`src/rtl/explosion_anim_ctrl.sv`:
```
`default_nettype none
// ============================================================================
//  Module   : explosion_anim_ctrl
//  Purpose  : Sequencer for the explosion sprite renderers. Latches a clamped
//             sprite position on trigger, steps through NUM_STAGES animation
//             stages (FRAME_TICKS video frames each) and, for every pixel,
//             produces the stage select, a hit flag and the SPRITE_SIZE^2
//             sprite ROM address for the downstream ROM/palette stage.
//  Ports    :
//    vga_clk     in   1   pixel clock, rising edge
//    reset_n     in   1   asynchronous active-low reset
//    frame_start in   1   one-cycle pulse at the start of each video frame
//    trigger     in   1   one-cycle explosion request (honoured in IDLE only)
//    trig_x/y    in   10  requested sprite left/top edge, pixels
//    DrawX/Y     in   10  current pixel column/row
//    busy        out  1   high from accepted trigger until the last stage ends
//    stage       out  2   current stage index, selects renderer ROM
//    pixel_hit   out  1   current pixel lies inside the sprite box (1-cycle lat.)
//    rom_address out  10  {dy,dx} offset into the sprite when pixel_hit, else 0
//    done        out  1   one-cycle pulse when the animation finishes
//  Revision : 1.0 - initial release
// ============================================================================
module explosion_anim_ctrl #(
    parameter int FRAME_TICKS = 6,
    parameter int NUM_STAGES  = 3,
    parameter int SPRITE_SIZE = 32,
    parameter int H_ACTIVE    = 640,
    parameter int V_ACTIVE    = 480
) (
    input  logic       vga_clk,
    input  logic       reset_n,
    input  logic       frame_start,
    input  logic       trigger,
    input  logic [9:0] trig_x,
    input  logic [9:0] trig_y,
    input  logic [9:0] DrawX,
    input  logic [9:0] DrawY,
    output logic       busy,
    output logic [1:0] stage,
    output logic       pixel_hit,
    output logic [9:0] rom_address,
    output logic       done
);

    localparam int c_OFS_W  = $clog2(SPRITE_SIZE);
    localparam int c_TICK_W = (FRAME_TICKS > 1) ? $clog2(FRAME_TICKS) : 1;

    localparam logic [c_TICK_W-1:0] c_TICK_LAST  = c_TICK_W'(FRAME_TICKS - 1);
    localparam logic [1:0]          c_STAGE_LAST = 2'(NUM_STAGES - 1);
    localparam logic [9:0]          c_X_MAX      = 10'(H_ACTIVE - SPRITE_SIZE);
    localparam logic [9:0]          c_Y_MAX      = 10'(V_ACTIVE - SPRITE_SIZE);
    localparam logic [10:0]         c_SIZE11     = 11'(SPRITE_SIZE);

    typedef enum logic [1:0] {
        ST_IDLE  = 2'd0,
        ST_ARMED = 2'd1,
        ST_PLAY  = 2'd2
    } state_t;

    state_t              r_state;
    logic [9:0]          r_x0;
    logic [9:0]          r_y0;
    logic [c_TICK_W-1:0] r_tick;
    logic [1:0]          r_stage;
    logic                r_busy;
    logic                r_done;
    logic                r_pixel_hit;
    logic [9:0]          r_rom_address;

    // ------------------------------------------------------------------
    // Position clamp: keeps the whole sprite on screen.
    // ------------------------------------------------------------------
    logic [9:0] w_clamp_x;
    logic [9:0] w_clamp_y;

    assign w_clamp_x = (trig_x > c_X_MAX) ? c_X_MAX : trig_x;
    assign w_clamp_y = (trig_y > c_Y_MAX) ? c_Y_MAX : trig_y;

    // ------------------------------------------------------------------
    // Sequencer
    // ------------------------------------------------------------------
    always_ff @(posedge vga_clk or negedge reset_n) begin
        if (!reset_n) begin
            r_state <= ST_IDLE;
            r_x0    <= '0;
            r_y0    <= '0;
            r_tick  <= '0;
            r_stage <= '0;
            r_busy  <= 1'b0;
            r_done  <= 1'b0;
        end else begin
            r_done <= 1'b0;
            case (r_state)
                ST_IDLE: begin
                    // A trigger coinciding with the done pulse belongs to the
                    // animation that just ended and is dropped.
                    if (trigger && !r_done) begin
                        r_x0    <= w_clamp_x;
                        r_y0    <= w_clamp_y;
                        r_busy  <= 1'b1;
                        r_state <= ST_ARMED;
                    end
                end
                ST_ARMED: begin
                    // Wait for a frame boundary so stage 0 is never shown
                    // for a partial frame.
                    if (frame_start) begin
                        r_state <= ST_PLAY;
                        r_stage <= '0;
                        r_tick  <= '0;
                    end
                end
                ST_PLAY: begin
                    if (frame_start) begin
                        if (r_tick != c_TICK_LAST) begin
                            r_tick <= r_tick + 1'b1;
                        end else if (r_stage != c_STAGE_LAST) begin
                            r_stage <= r_stage + 2'd1;
                            r_tick  <= '0;
                        end else begin
                            r_state <= ST_IDLE;
                            r_stage <= '0;
                            r_tick  <= '0;
                            r_busy  <= 1'b0;
                            r_done  <= 1'b1;
                        end
                    end
                end
                default: begin
                    r_state <= ST_IDLE;
                end
            endcase
        end
    end

    // ------------------------------------------------------------------
    // Hit test and ROM address. End-of-box sums are 11 bits wide so a box
    // near the right/bottom edge cannot wrap around.
    // ------------------------------------------------------------------
    logic [10:0]        w_x_end;
    logic [10:0]        w_y_end;
    logic               w_hit;
    logic [c_OFS_W-1:0] w_dx;
    logic [c_OFS_W-1:0] w_dy;

    assign w_x_end = {1'b0, r_x0} + c_SIZE11;
    assign w_y_end = {1'b0, r_y0} + c_SIZE11;
    assign w_hit   = (DrawX >= r_x0) && ({1'b0, DrawX} < w_x_end) &&
                     (DrawY >= r_y0) && ({1'b0, DrawY} < w_y_end);

    // Inside the box the offsets are below SPRITE_SIZE, so only the low
    // bits of the difference are needed.
    assign w_dx = DrawX[c_OFS_W-1:0] - r_x0[c_OFS_W-1:0];
    assign w_dy = DrawY[c_OFS_W-1:0] - r_y0[c_OFS_W-1:0];

    always_ff @(posedge vga_clk or negedge reset_n) begin
        if (!reset_n) begin
            r_pixel_hit   <= 1'b0;
            r_rom_address <= '0;
        end else if ((r_state == ST_PLAY) && w_hit) begin
            r_pixel_hit   <= 1'b1;
            r_rom_address <= 10'({w_dy, w_dx});
        end else begin
            r_pixel_hit   <= 1'b0;
            r_rom_address <= '0;
        end
    end

    assign busy        = r_busy;
    assign stage       = r_stage;
    assign done        = r_done;
    assign pixel_hit   = r_pixel_hit;
    assign rom_address = r_rom_address;

endmodule
`default_nettype wire
```
`config.mk`:
```
export PLATFORM = asap7
export DESIGN_NAME = explosion_anim_ctrl
export DESIGN_NICKNAME = d
export VERILOG_FILES = /design/src/rtl/explosion_anim_ctrl.sv
export SDC_FILE = /design/constraint.sdc
export NUM_CORES = 1
export LEC_CHECK = 0
export BUFFER_PORTS_ARGS = -buffer_cell BUFx2_ASAP7_75t_R
export CORE_MARGIN = 1
export CORE_UTILIZATION = 35
export CORNER = BC
export DETAILED_ROUTE_END_ITERATION = 6
export PLACE_DENSITY = 0.66
export SYNTH_ARGS = -nofsm -noshare
export SYNTH_HDL_FRONTEND = slang
export SYNTH_SLANG_ARGS = --single-unit
```
`constraint.sdc`:
```
# times in ps, capacitances in fF
create_clock -name vga_clk -period 340 [get_ports vga_clk]
set_input_delay 17 -clock vga_clk [delete_from_list [all_inputs] [get_ports vga_clk]]
set_output_delay 17 -clock vga_clk [all_outputs]
set_load 2 [all_outputs]
```
==> results of run 1 <==
-- metal layers --
layer  vias to the layer above  global-route usage (%)  routed length, µm
M1                        1119                       -                  -
M2                        1565                    13.4                281
M3                         171                    12.4                362
M4                          30                    2.57                 82
M5                           0                    2.00                 31
M6                           0                       0                  0
M7                           -                       0                  0
-- path summary, 6_finish.rpt --
| path | start | end | slack, ps | cells after the start |
|---|---|---|---|---|
| worst max-delay path | r_x0[0] | rom_address[8] | 57 | 9 |
| worst min-delay path | trig_x[9] | r_x0[9] | 3 | 3 |
| worst max register to register | r_x0[0] | rom_address[8] | 57 | 9 |
| worst min register to register | r_tick[0] | r_tick[0] | 54 | 2 |
| max in group asynchronous | reset_n | done | 304 | 2 |
| min in group asynchronous | reset_n | rom_address[7] | 7 | 2 |
-- stage by stage --
step / total power [mW] / instance area [µm²] / util [%] / hold slack (ps) / std cells
2_1_floorplan: 0.754 / 39.2 / - / 0.0965 / 309
3_3_place_gp: 0.791 / 44.5 / 42.1 / 31.6 / 432
3_5_place_dp: 0.796 / 44.5 / 42.1 / 32.0 / 432
4_1_cts: 0.887 / 47.0 / 44.5 / 0.155 / 467
5_1_grt: 0.923 / 47.3 / 44.7 / 0.914 / 471
6_report: 0.886 / 47.3 / 44.7 / 2.95 / 471
-- power by group --
| group | leakage (nW) | internal (mW) | switching, mW |
|---|---|---|---|
| logic | 18.9 | 0.271 | 0.207 |
| registers | 4.25 | 0.230 | 0.0923 |
| clock network | 0.359 | 0.0269 | 0.0589 |
-- worst max-delay path, cell delays in order, from the launching register on --
cell and delay (ps):
DFFASRHQNx1_ASAP7_75t_R 51, OR2x2_ASAP7_75t_R 21, FAx1_ASAP7_75t_R 24, FAx1_ASAP7_75t_R 28, MAJx2_ASAP7_75t_R 25, AO21x1_ASAP7_75t_R 15, OA211x2_ASAP7_75t_R 26, OAI21x1_ASAP7_75t_R 9
AND4x1_ASAP7_75t_R 43, AND3x2_ASAP7_75t_R 27
-- area by class of cell --
type                            instances  area (µm²)  area share, %
Clock buffer                            6       0.437          0.924
Clock inverter                          2       0.146          0.308
Inverter                               52        2.27           4.80
Multi-Input combinational cell        168        19.3           40.7
Sequential cell                        39        14.8           31.2
Tap cell                               76        2.22           4.68
Tie cell                               39        1.71           3.60
Timing Repair Buffer                   89        6.49           13.7
-- flip-flops by register name, indices dropped and copies added, names as in the netlist --
signal and count:
r_state 2, r_x0 10, done 1, r_tick 3, busy 1, pixel_hit 1, stage 2, r_y0 9
rom_address 10
-- cell families (layout without fill, tap and decap cells) --
group,after synthesis,in the layout
xor gates and xnor gates,16,16
DFF,39,39
adders and majority gates,14,14
buffers and inverters,63,149
other,1,39
AOI/OAI and AO/OA,70,70
and+or+nand+nor,68,68
-- layout by cell type (no fill, tap or decap), types with 4 or more instances in the layout --
| master | Yosys | final |
|---|---|---|
| BUFx2_ASAP7_75t_R | 6 | 95 |
| INVx1_ASAP7_75t_R | 52 | 52 |
| DFFASRHQNx1_ASAP7_75t_R | 39 | 39 |
| TIEHIx1_ASAP7_75t_R | 1 | 39 |
| AO22x1_ASAP7_75t_R | 17 | 17 |
| AO21x1_ASAP7_75t_R | 16 | 16 |
| MAJx2_ASAP7_75t_R | 10 | 10 |
| XNOR2x2_ASAP7_75t_R | 10 | 10 |
| AND3x1_ASAP7_75t_R | 10 | 10 |
| NOR2x1_ASAP7_75t_R | 9 | 9 |
| AND2x2_ASAP7_75t_R | 9 | 9 |
| AND3x2_ASAP7_75t_R | 9 | 9 |
| OR3x1_ASAP7_75t_R | 8 | 8 |
| OA21x2_ASAP7_75t_R | 8 | 8 |
| NAND2x1_ASAP7_75t_R | 7 | 7 |
| OR2x2_ASAP7_75t_R | 6 | 6 |
| AO32x1_ASAP7_75t_R | 5 | 5 |
| OA211x2_ASAP7_75t_R | 5 | 5 |
| OAI21x1_ASAP7_75t_R | 5 | 5 |
| AO221x1_ASAP7_75t_R | 4 | 4 |
| AND4x1_ASAP7_75t_R | 4 | 4 |
| FAx1_ASAP7_75t_R | 4 | 4 |
==> impl_results.html, run 1 <==
<table>
<tr><th>Metric</th><th>Value</th></tr>
<tr><th colspan="2">Min path</th></tr>
<tr><td>Min-Delay Path Class</td><td>in2reg</td></tr>
<tr><th colspan="2">Critical path</th></tr>
<tr><td>Signal arrival time at the worst endpoint</td><td>309 ps</td></tr>
<tr><td>Sort of element at the end of the critical path</td><td>flip-flop</td></tr>
<tr><td>Critical path class</td><td>reg2reg</td></tr>
<tr><td>Kind of start point of the critical path</td><td>flip-flop</td></tr>
<tr><td>Largest driver fanout on the critical path</td><td>11</td></tr>
<tr><td>Required time of the worst setup path</td><td>366 ps</td></tr>
<tr><th colspan="2">CTS</th></tr>
<tr><td>Maximum buffer depth of the clock tree</td><td>2</td></tr>
<tr><td>CTS Buf Count</td><td>5</td></tr>
<tr><td>Number of sinks driven by the clock tree</td><td>39</td></tr>
<tr><td>Clock transition at the registers of the reported paths</td><td>29 ps</td></tr>
<tr><td>Hold buffer count at CTS</td><td>27</td></tr>
<tr><td>CTS tree</td><td>built</td></tr>
<tr><td>PostCTS Resize Cnt</td><td>0</td></tr>
<tr><td>Post-CTS setup buffer count</td><td>0</td></tr>
<tr><td>Worst-Skew Late Latency</td><td>41 ps</td></tr>
<tr><td>Clock tree root buffer cell</td><td>BUFx2_ASAP7_75t_R</td></tr>
<tr><td># H-tree levels</td><td>2</td></tr>
<tr><th colspan="2">Placed design</th></tr>
<tr><td>Pre-CTS WS</td><td>59.9 ps</td></tr>
<tr><td>Post-DP HPWL</td><td>584 µm</td></tr>
<tr><td>IO buf count</td><td>58</td></tr>
<tr><td>RD Place Congestion</td><td>0.555</td></tr>
<tr><th colspan="2">Detailed routing</th></tr>
<tr><td>Total DRC errors in the routed layout</td><td>0</td></tr>
<tr><td>Average wire per cell in the routed design</td><td>1.61 µm</td></tr>
<tr><td>Vias after detailed routing</td><td>2,885</td></tr>
<tr><td>Number of violations reported at the end of detailed-routing iteration 0</td><td>73</td></tr>
<tr><td>Final wirelength</td><td>759 µm</td></tr>
<tr><td>Pre-Repair DR Iteration Count</td><td>4</td></tr>
<tr><td>Post-detailed-route count of antenna-violating nets</td><td>0</td></tr>
<tr><td>Routed vias/inst</td><td>6.13</td></tr>
<tr><th colspan="2">Timing</th></tr>
<tr><td>Slew at the pin with the worst max-slew slack</td><td>134 ps</td></tr>
<tr><td>Final Worst Setup Slack</td><td>57.0 ps</td></tr>
<tr><td>RSZ-0062 raised after global routing</td><td>false</td></tr>
<tr><td>Final Hold Viols</td><td>0</td></tr>
<tr><td>TNS Setup</td><td>0 ps</td></tr>
<tr><td>Peak clock frequency supported by timing</td><td>3.53 GHz</td></tr>
<tr><td>Max-slew violations</td><td>0</td></tr>
<tr><td>Slew margin rel.</td><td>58.2%</td></tr>
<tr><td>Number of endpoints failing setup at the final stage</td><td>0</td></tr>
<tr><td>Post-layout min period</td><td>283 ps</td></tr>
<tr><td>Worst Skew</td><td>5.28 ps</td></tr>
<tr><td>Final cycle utilization of the critical path</td><td>83.2%</td></tr>
<tr><th colspan="2">Power and ir drop</th></tr>
<tr><td>Leak Pwr</td><td>23.5 nW</td></tr>
<tr><td>Peak supply drop</td><td>4.88 mV</td></tr>
<tr><td>Pwr Density</td><td>18,700 nW/µm²</td></tr>
<tr><th colspan="2">Synthesis</th></tr>
<tr><td>Largest area contributor in the synthesized netlist</td><td>DFFASRHQNx1_ASAP7_75t_R</td></tr>
<tr><td>Avg Cell Area, Syn</td><td>0.138 µm²</td></tr>
<tr><td>Area share of fa/ha/maj cells after synthesis</td><td>5.68%</td></tr>
<tr><td>Post-synth top area share</td><td>39.4%</td></tr>
<tr><td>Part of the Yosys area used for sequential elements</td><td>39.4%</td></tr>
<tr><td>Area fraction in and, or, nand and nor cells after synthesis</td><td>16.8%</td></tr>
<tr><td>Xor and xnor fraction of the mapped netlist area</td><td>6.96%</td></tr>
<tr><td>Synth Cell Area</td><td>37.5 µm²</td></tr>
<tr><td>Most used standard cells in the synthesized netlist</td><td>INVx1_ASAP7_75t_R (52), DFFASRHQNx1_ASAP7_75t_R (39), AO22x1_ASAP7_75t_R (17)</td></tr>
<tr><td>Count of distinct cell types in the synthesized netlist</td><td>37</td></tr>
<tr><td>Commonest register cell after synthesis</td><td>DFFASRHQNx1_ASAP7_75t_R</td></tr>
<tr><td>Total of warnings raised by yosys</td><td>1</td></tr>
<tr><td>Leading post-synthesis cells by cell area</td><td>DFFASRHQNx1_ASAP7_75t_R (39%), INVx1_ASAP7_75t_R (6.1%), AO22x1_ASAP7_75t_R (5.9%)</td></tr>
<tr><td>Fraction of the mapped netlist area in compound gates</td><td>22.0%</td></tr>
<tr><td>Post-synthesis cell count</td><td>271</td></tr>
<tr><td>Dominant combinational cell family by area after synthesis</td><td>compound AO/OA/AOI/OAI gates</td></tr>
<tr><td>Fraction of registers with async set/reset</td><td>100%</td></tr>
<tr><td>Count leader, synth</td><td>INVx1_ASAP7_75t_R</td></tr>
<tr><td>Number of register bits inferred by synthesis</td><td>39</td></tr>
<tr><th colspan="2">Die</th></tr>
<tr><td>Total number of placement rows</td><td>38</td></tr>
<tr><td>Initial Utilization</td><td>35.4%</td></tr>
<tr><td>Die Area</td><td>153 µm²</td></tr>
<tr><td>Die width</td><td>12.4 µm</td></tr>
<tr><td>Core Area</td><td>106 µm²</td></tr>
<tr><td>Die span in y</td><td>12.4 µm</td></tr>
<tr><td>Number of top-level design ports</td><td>59</td></tr>
<tr><th colspan="2">Layout</th></tr>
<tr><td>Synthesis-to-finish area growth</td><td>26.2%</td></tr>
<tr><td>Antenna diode instance count</td><td>0</td></tr>
<tr><td>Fraction of layout instances using a drive strength above 1</td><td>41.0%</td></tr>
<tr><td>Layout fillers</td><td>551</td></tr>
<tr><td>Final net count</td><td>442</td></tr>
<tr><th colspan="2">Flow run</th></tr>
<tr><td>Max-cap violations</td><td>0</td></tr>
<tr><th colspan="2">Status</th></tr>
<tr><td>Outcome</td><td>completed</td></tr>
<tr><th colspan="2">GRT</th></tr>
<tr><td>Global-route wire length before repair</td><td>1.23 mm</td></tr>
<tr><td>Pin count of the biggest net entering global routing</td><td>40</td></tr>
<tr><td>GRT Overall Usage</td><td>6.20%</td></tr>
<tr><td>Remaining Overflow, GRT</td><td>0</td></tr>
<tr><td>Vias in the first global route</td><td>2,792</td></tr>
</table>
(Power assumes the default switching activity.)
==> run 2, diff against run 1 <==
==> constraint.sdc (replaced) <==
# times in ps, capacitances in fF
create_clock -name vga_clk -period 261 [get_ports vga_clk]
set_input_delay 13.05 -clock vga_clk [delete_from_list [all_inputs] [get_ports vga_clk]]
set_output_delay 13.05 -clock vga_clk [all_outputs]
set_load 2 [all_outputs]
==> run 2 against run 1 <==
  * The run now ends with setup timing unresolved
  * Clock-buffer cell count grew 2
  * Clock power grew 110%
  * Core utilization grew 1.7 points
==> impl_results.html, run 2 (same netlist as run 1, synthesis figures left out) <==
<table>
<tr><th>Metric</th><th>Value</th></tr>
<tr><th colspan="2">Detailed routing</th></tr>
<tr><td>Pre-Repair DR Iteration Count</td><td>4</td></tr>
<tr><td>M2 routed wirelength after detailed routing</td><td>286 µm</td></tr>
<tr><td>Routed vias/inst</td><td>5.97</td></tr>
<tr><td>Final wirelength</td><td>747 µm</td></tr>
<tr><td>Detail Route M4 WL</td><td>78 µm</td></tr>
<tr><td>Vias after detailed routing</td><td>2,906</td></tr>
<tr><td>Post-detailed-route count of antenna-violating nets</td><td>0</td></tr>
<tr><td>Average wire per cell in the routed design</td><td>1.53 µm</td></tr>
<tr><td>Total DRC errors in the routed layout</td><td>0</td></tr>
<tr><td>Wire length on M3</td><td>357 µm</td></tr>
<tr><td>Number of violations reported at the end of detailed-routing iteration 0</td><td>61</td></tr>
<tr><th colspan="2">Timing</th></tr>
<tr><td>Worst slack on hold paths</td><td>0.245 ps</td></tr>
<tr><td>Number of endpoints failing setup at the final stage</td><td>11</td></tr>
<tr><td>TNS Setup</td><td>-74.3 ps</td></tr>
<tr><td>Max-slew violations</td><td>0</td></tr>
<tr><td>Post-layout min period</td><td>269 ps</td></tr>
<tr><td>RSZ-0062 raised after global routing</td><td>true</td></tr>
<tr><td>Worst Skew</td><td>4.48 ps</td></tr>
<tr><td>Final Hold Viols</td><td>0</td></tr>
<tr><td>Slew margin rel.</td><td>56.7%</td></tr>
<tr><td>Final Worst Setup Slack</td><td>-8.22 ps</td></tr>
<tr><td>Final cycle utilization of the critical path</td><td>103%</td></tr>
<tr><td>Slew at the pin with the worst max-slew slack</td><td>139 ps</td></tr>
<tr><td>Peak clock frequency supported by timing</td><td>3.71 GHz</td></tr>
<tr><th colspan="2">Critical path</th></tr>
<tr><td>Largest driver fanout on the critical path</td><td>11</td></tr>
<tr><td>Cell seen most often among critical-path stages</td><td>FAx1_ASAP7_75t_R</td></tr>
<tr><td>Signal arrival time at the worst endpoint</td><td>295 ps</td></tr>
<tr><td>Sort of element at the end of the critical path</td><td>flip-flop</td></tr>
<tr><td>Kind of start point of the critical path</td><td>flip-flop</td></tr>
<tr><td>CP Buf/Inv Count</td><td>1</td></tr>
<tr><td>Crit path max-delay family</td><td>adder cells</td></tr>
<tr><td>CP peak stage delay</td><td>47 ps</td></tr>
<tr><td>Critical path cell sequence</td><td>OR2x2, FAx1, FAx1, MAJx2, AO21x1, OA211x2, OAI21x1, AND4x1, BUFx6f, AND3x2</td></tr>
<tr><td>Required time of the worst setup path</td><td>287 ps</td></tr>
<tr><td>Worst path slowest cell</td><td>DFFASRHQNx1_ASAP7_75t_R</td></tr>
<tr><td>Critical path class</td><td>reg2reg</td></tr>
<tr><th colspan="2">CTS</th></tr>
<tr><td>CTS tree</td><td>built</td></tr>
<tr><td>CTS Buf Count</td><td>5</td></tr>
<tr><td>Clock tree root buffer cell</td><td>BUFx2_ASAP7_75t_R</td></tr>
<tr><td># H-tree levels</td><td>2</td></tr>
<tr><td>Worst-Skew Late Latency</td><td>40 ps</td></tr>
<tr><td>Clock transition at the registers of the reported paths</td><td>26 ps</td></tr>
<tr><td>Number of sinks driven by the clock tree</td><td>39</td></tr>
<tr><td>Maximum buffer depth of the clock tree</td><td>2</td></tr>
<tr><th colspan="2">Die</th></tr>
<tr><td>Die width</td><td>12.4 µm</td></tr>
<tr><td>Total number of placement rows</td><td>38</td></tr>
<tr><td>Die Area</td><td>153 µm²</td></tr>
<tr><td>Core Area</td><td>106 µm²</td></tr>
<tr><td>Die span in y</td><td>12.4 µm</td></tr>
<tr><td>Number of top-level design ports</td><td>59</td></tr>
<tr><td>Initial Utilization</td><td>35.4%</td></tr>
<tr><th colspan="2">Layout</th></tr>
<tr><td>Final Core Density</td><td>46.5%</td></tr>
<tr><td>Antenna diode instance count</td><td>0</td></tr>
<tr><td>Number of standard cells in the final layout excluding fillers</td><td>487</td></tr>
<tr><td>Layout fillers</td><td>553</td></tr>
<tr><td>Final net count</td><td>458</td></tr>
<tr><td>Synthesis-to-finish area growth</td><td>31.1%</td></tr>
<tr><td>Fraction of layout instances using a drive strength above 1</td><td>43.3%</td></tr>
<tr><td>Top library cells by usage in the layout, fill and taps aside</td><td>BUFx2_ASAP7_75t_R (101), INVx1_ASAP7_75t_R (52), DFFASRHQNx1_ASAP7_75t_R (39), TIEHIx1_ASAP7_75t_R (39), AO22x1_ASAP7_75t_R (17)</td></tr>
<tr><td>Leading cell type in the layout, fill and taps excluded</td><td>BUFx2_ASAP7_75t_R</td></tr>
<tr><th colspan="2">Placed design</th></tr>
<tr><td>RD Place Congestion</td><td>0.527</td></tr>
<tr><td>Post-DP HPWL</td><td>579 µm</td></tr>
<tr><td>Pre-CTS WS</td><td>-4.39 ps</td></tr>
<tr><td>IO buf count</td><td>58</td></tr>
<tr><td>Cell total after placement</td><td>438</td></tr>
<tr><th colspan="2">GRT</th></tr>
<tr><td>Routing usage on M3</td><td>12.2%</td></tr>
<tr><td>Global-route wire length before repair</td><td>1.23 mm</td></tr>
<tr><td>M2 demand-to-capacity share in global routing</td><td>14.0%</td></tr>
<tr><td>GRT Overall Usage</td><td>6.13%</td></tr>
<tr><td>Vias in the first global route</td><td>2,738</td></tr>
<tr><td>Pin count of the biggest net entering global routing</td><td>40</td></tr>
<tr><td>Global-route track usage on M4</td><td>2.22%</td></tr>
<tr><td>Grt peak-use layer</td><td>M2</td></tr>
<tr><td>Remaining Overflow, GRT</td><td>0</td></tr>
<tr><th colspan="2">Power and ir drop</th></tr>
<tr><td>Peak supply drop</td><td>8.44 mV</td></tr>
<tr><td>Pwr Density</td><td>25,500 nW/µm²</td></tr>
<tr><td>Leak Pwr</td><td>25.3 nW</td></tr>
<tr><th colspan="2">Flow run</th></tr>
<tr><td>Max-cap violations</td><td>0</td></tr>
<tr><th colspan="2">Status</th></tr>
<tr><td>Outcome</td><td>finished, violations left</td></tr>
<tr><td>Violations in the final reports</td><td>setup timing</td></tr>
<tr><th colspan="2">Min path</th></tr>
<tr><td>Min-Delay Path Class</td><td>in2async</td></tr>
</table>
-- run 2: cell types whose count changed in the layout (fill, tap and decap cells not counted) --
cell,before,now
BUFx3_ASAP7_75t_R,0,8
BUFx6f_ASAP7_75t_R,0,1
BUFx12_ASAP7_75t_R,0,3
BUFx2_ASAP7_75t_R,95,101
INVx3_ASAP7_75t_R,2,0
-- run 2: final cells by class --
cell class	instances	area, µm²	share of cell area [%]
Tie cell	39	1.71	3.47
Timing Repair Buffer	105	7.84	16.0
Clock buffer	8	1.06	2.16
Sequential cell	39	14.8	30.1
Multi-Input combinational cell	168	19.3	39.2
Tap cell	76	2.22	4.51
Inverter	52	2.27	4.62
-- run 2: worst paths after layout --
kind                       slack, ps  depth (start not counted)              to     start
setup / recovery                  -8                         10  rom_address[6]   r_x0[0]
hold / removal                   0.2                          2  rom_address[8]   reset_n
setup reg to reg                  -8                         10  rom_address[6]   r_x0[0]
hold reg to reg                   52                          2         r_x0[6]   r_x0[6]
max in group asynchronous        226                          2         r_y0[0]   reset_n
min in group vga_clk               3                          4  rom_address[7]  DrawY[2]
-- run 2: through the flow --
step	power, mW	cell area (µm²)
floorplan	0.983	39.2
global placement	1.05	45.1
detailed placement	1.06	45.1
CTS	1.25	48.9
global route	1.31	49.2
finish	1.26	49.2
-- run 2: metal layers --
metal  vias to the layer above  share of wire (%)
M1                        1153                  -
M2                        1559                 38
M3                         163                 48
M4                          31                 10
M5                           0                3.2
M6                           0                  0
M7                           -                  0
-- run 2: power breakdown --
group / switching (mW) / internal (mW)
logic: 0.289 / 0.380
registers: 0.108 / 0.299
clock network: 0.0756 / 0.104
total: 0.473 / 0.782
-- run 2: repair_timing --
action,CTS,global route
setup buffers,1,2
pin swaps,0,3
hold buffers,36,2
gates resized for setup,0,0
hold endpoints to repair,64,2
endpoints found under the setup margin,11,11
-- run 2: worst register-to-register path, delay by kind of cell (launching register included) --
family	cells	stage delay [ps]
flops	1	47
fa+ha+maj	3	77
compound gates	3	51
simple gates	3	67
buf+inv	1	16
==> run 3, diff against run 2 <==
--- a/config.mk
+++ b/config.mk
@@ -11,6 +11,8 @@
 export CORNER = BC
 export DETAILED_ROUTE_END_ITERATION = 6
 export PLACE_DENSITY = 0.66
+export SETUP_SLACK_MARGIN = 20.0
+export SKIP_LAST_GASP = 1
 export SYNTH_ARGS = -nofsm -noshare
 export SYNTH_HDL_FRONTEND = slang
 export SYNTH_SLANG_ARGS = --single-unit
==> run 3 against run 2 <==
  * The run still ends with setup timing unresolved
  * Maximum frequency hardly changed
  * Sequential share of layout area is the same
  * Clock power about the same
  * Sequential power about the same
  * Die area unchanged
  * Clock skew shrank 0.070 ps
  * Setup slack worse by 0.23 ps
  * Routed wire length is 0.27% higher
  * Total power about the same
  * Clock-buffer cell count is the same
  * Via count is 1.2% higher
  * Critical path type unchanged
  * Largest power group unchanged
==> impl_results.html, run 3 (same netlist as run 1, synthesis figures left out) <==
<table>
<tr><th>Metric</th><th>Value</th></tr>
<tr><th colspan="2">Status</th></tr>
<tr><td>Outcome</td><td>finished, violations left</td></tr>
<tr><td>Violations in the final reports</td><td>setup timing</td></tr>
<tr><th colspan="2">CTS</th></tr>
<tr><td>CTS tree</td><td>built</td></tr>
<tr><td>Clock tree root buffer cell</td><td>BUFx2_ASAP7_75t_R</td></tr>
<tr><td>Maximum buffer depth of the clock tree</td><td>2</td></tr>
<tr><td>CTS Buf Count</td><td>5</td></tr>
<tr><td>PostCTS Resize Cnt</td><td>0</td></tr>
<tr><td># H-tree levels</td><td>2</td></tr>
<tr><td>Worst-Skew Late Latency</td><td>40 ps</td></tr>
<tr><td>Clock transition at the registers of the reported paths</td><td>26 ps</td></tr>
<tr><td>Number of sinks driven by the clock tree</td><td>39</td></tr>
<tr><th colspan="2">Timing</th></tr>
<tr><td>RSZ-0062 raised after global routing</td><td>true</td></tr>
<tr><td>Peak clock frequency supported by timing</td><td>3.71 GHz</td></tr>
<tr><td>Final cycle utilization of the critical path</td><td>103%</td></tr>
<tr><td>TNS Setup</td><td>-75.7 ps</td></tr>
<tr><td>Final Hold Viols</td><td>0</td></tr>
<tr><td>Slew at the pin with the worst max-slew slack</td><td>138 ps</td></tr>
<tr><td>Max-slew violations</td><td>0</td></tr>
<tr><td>Final Worst Setup Slack</td><td>-8.46 ps</td></tr>
<tr><td>Slew margin rel.</td><td>56.7%</td></tr>
<tr><td>Post-layout min period</td><td>269 ps</td></tr>
<tr><td>Worst Skew</td><td>4.41 ps</td></tr>
<tr><td>Number of endpoints failing setup at the final stage</td><td>11</td></tr>
<tr><th colspan="2">Detailed routing</th></tr>
<tr><td>Vias after detailed routing</td><td>2,940</td></tr>
<tr><td>Total DRC errors in the routed layout</td><td>0</td></tr>
<tr><td>Routed vias/inst</td><td>6.04</td></tr>
<tr><td>Post-detailed-route count of antenna-violating nets</td><td>0</td></tr>
<tr><td>Number of violations reported at the end of detailed-routing iteration 0</td><td>57</td></tr>
<tr><td>Pre-Repair DR Iteration Count</td><td>4</td></tr>
<tr><td>Average wire per cell in the routed design</td><td>1.54 µm</td></tr>
<tr><td>Final wirelength</td><td>749 µm</td></tr>
<tr><th colspan="2">Min path</th></tr>
<tr><td>Min-Delay Path Class</td><td>in2async</td></tr>
<tr><th colspan="2">Critical path</th></tr>
<tr><td>Required time of the worst setup path</td><td>287 ps</td></tr>
<tr><td>Critical path class</td><td>reg2reg</td></tr>
<tr><td>Critical path cell sequence</td><td>OR2x2, FAx1, FAx1, MAJx2, AO21x1, OA211x2, OAI21x1, AND4x1, BUFx6f, AND3x2</td></tr>
<tr><td>Sort of element at the end of the critical path</td><td>flip-flop</td></tr>
<tr><td>Worst path slowest cell</td><td>DFFASRHQNx1_ASAP7_75t_R</td></tr>
<tr><td>Largest driver fanout on the critical path</td><td>11</td></tr>
<tr><td>Kind of start point of the critical path</td><td>flip-flop</td></tr>
<tr><td>CP Buf/Inv Count</td><td>1</td></tr>
<tr><td>Signal arrival time at the worst endpoint</td><td>296 ps</td></tr>
<tr><td>Cell seen most often among critical-path stages</td><td>FAx1_ASAP7_75t_R</td></tr>
<tr><td>Crit path max-delay family</td><td>adder cells</td></tr>
<tr><td>CP peak stage delay</td><td>47 ps</td></tr>
<tr><th colspan="2">Flow run</th></tr>
<tr><td>Max-cap violations</td><td>0</td></tr>
<tr><th colspan="2">GRT</th></tr>
<tr><td>GRT Overall Usage</td><td>6.13%</td></tr>
<tr><td>Vias in the first global route</td><td>2,738</td></tr>
<tr><td>Remaining Overflow, GRT</td><td>0</td></tr>
<tr><td>Pin count of the biggest net entering global routing</td><td>40</td></tr>
<tr><td>Global-route wire length before repair</td><td>1.23 mm</td></tr>
<tr><th colspan="2">Die</th></tr>
<tr><td>Die width</td><td>12.4 µm</td></tr>
<tr><td>Die Area</td><td>153 µm²</td></tr>
<tr><td>Die span in y</td><td>12.4 µm</td></tr>
<tr><td>Initial Utilization</td><td>35.4%</td></tr>
<tr><td>Total number of placement rows</td><td>38</td></tr>
<tr><td>Core Area</td><td>106 µm²</td></tr>
<tr><td>Number of top-level design ports</td><td>59</td></tr>
<tr><th colspan="2">Layout</th></tr>
<tr><td>Leading cell type in the layout, fill and taps excluded</td><td>BUFx2_ASAP7_75t_R</td></tr>
<tr><td>Final net count</td><td>458</td></tr>
<tr><td>Top library cells by usage in the layout, fill and taps aside</td><td>BUFx2_ASAP7_75t_R (101), INVx1_ASAP7_75t_R (52), DFFASRHQNx1_ASAP7_75t_R (39), TIEHIx1_ASAP7_75t_R (39), AO22x1_ASAP7_75t_R (17)</td></tr>
<tr><td>Fraction of layout instances using a drive strength above 1</td><td>43.3%</td></tr>
<tr><td>Final Core Density</td><td>46.5%</td></tr>
<tr><td>Layout fillers</td><td>553</td></tr>
<tr><td>Area of combinational cells with multiple inputs</td><td>19.3 µm²</td></tr>
<tr><td>Antenna diode instance count</td><td>0</td></tr>
<tr><td>Synthesis-to-finish area growth</td><td>31.1%</td></tr>
<tr><td>Sequential cell area</td><td>14.8 µm²</td></tr>
<tr><th colspan="2">Placed design</th></tr>
<tr><td>Post-DP HPWL</td><td>579 µm</td></tr>
<tr><td>IO buf count</td><td>58</td></tr>
<tr><td>RD Place Congestion</td><td>0.527</td></tr>
<tr><td>Pre-CTS WS</td><td>-4.39 ps</td></tr>
<tr><th colspan="2">Power and ir drop</th></tr>
<tr><td>Post-route total power</td><td>1.26 mW</td></tr>
<tr><td>Leak Pwr</td><td>25.3 nW</td></tr>
<tr><td>Pwr Density</td><td>25,500 nW/µm²</td></tr>
<tr><td>Peak supply drop</td><td>8.43 mV</td></tr>
</table>
## run 3: cell counts in the layout (fill, tap and decap cells not counted)
Identical to the previous run, type by type.
## run 3: cell type report
cell class                      instances  area share (%)
Tap cell                               76            4.51
Clock buffer                            8            2.16
Tie cell                               39            3.47
Sequential cell                        39            30.1
Multi-Input combinational cell        168            39.2
Inverter                               52            4.62
Timing Repair Buffer                  105            16.0
## run 3: repair_timing
item,4_1_cts,5_1_grt
hold endpoints to repair,64,2
setup endpoints to repair,11,11
hold buffers,36,2
pin swaps,0,1
setup buffers,1,2
## run 3: power breakdown
group | total, mW | leakage, nW | internal (mW) | switching, mW
logic | 0.669 | 20.1 | 0.380 | 0.289
clock network | 0.179 | 0.902 | 0.104 | 0.0756
registers | 0.408 | 4.25 | 0.299 | 0.108
total | 1.26 | 25.3 | 0.782 | 0.473
## run 3: worst paths after layout
| path | startpoint | end | cells after the start | slack, ps |
|---|---|---|---|---|
| setup / recovery | r_x0[0] | rom_address[6] | 10 | -8 |
| hold / removal | reset_n | rom_address[8] | 2 | 1 |
| setup reg to reg | r_x0[0] | rom_address[6] | 10 | -8 |
| hold reg to reg | r_x0[6] | r_x0[6] | 2 | 52 |
| max in group asynchronous | reset_n | r_y0[0] | 2 | 226 |
| min in group vga_clk | DrawY[2] | rom_address[7] | 4 | 3 |
## run 3: layer usage
metal	wire length [µm]	track usage, %
M2	287	14.0
M6	0	0
M3	359	12.2
M4	77	2.22
M5	25	1.61
M7	0	0
## run 3: stage by stage
| stage | cells | area (µm²) | hold slack (ps) |
|---|---|---|---|
| final | 487 | 49.2 | 1.11 |
| after global routing | 487 | 49.2 | 0.816 |
| after CTS | 483 | 48.9 | 0.780 |
| after detailed placement | 438 | 45.1 | 27.9 |
| after global placement | 438 | 45.1 | 27.6 |
| after floorplan | 309 | 39.2 | -3.85 |
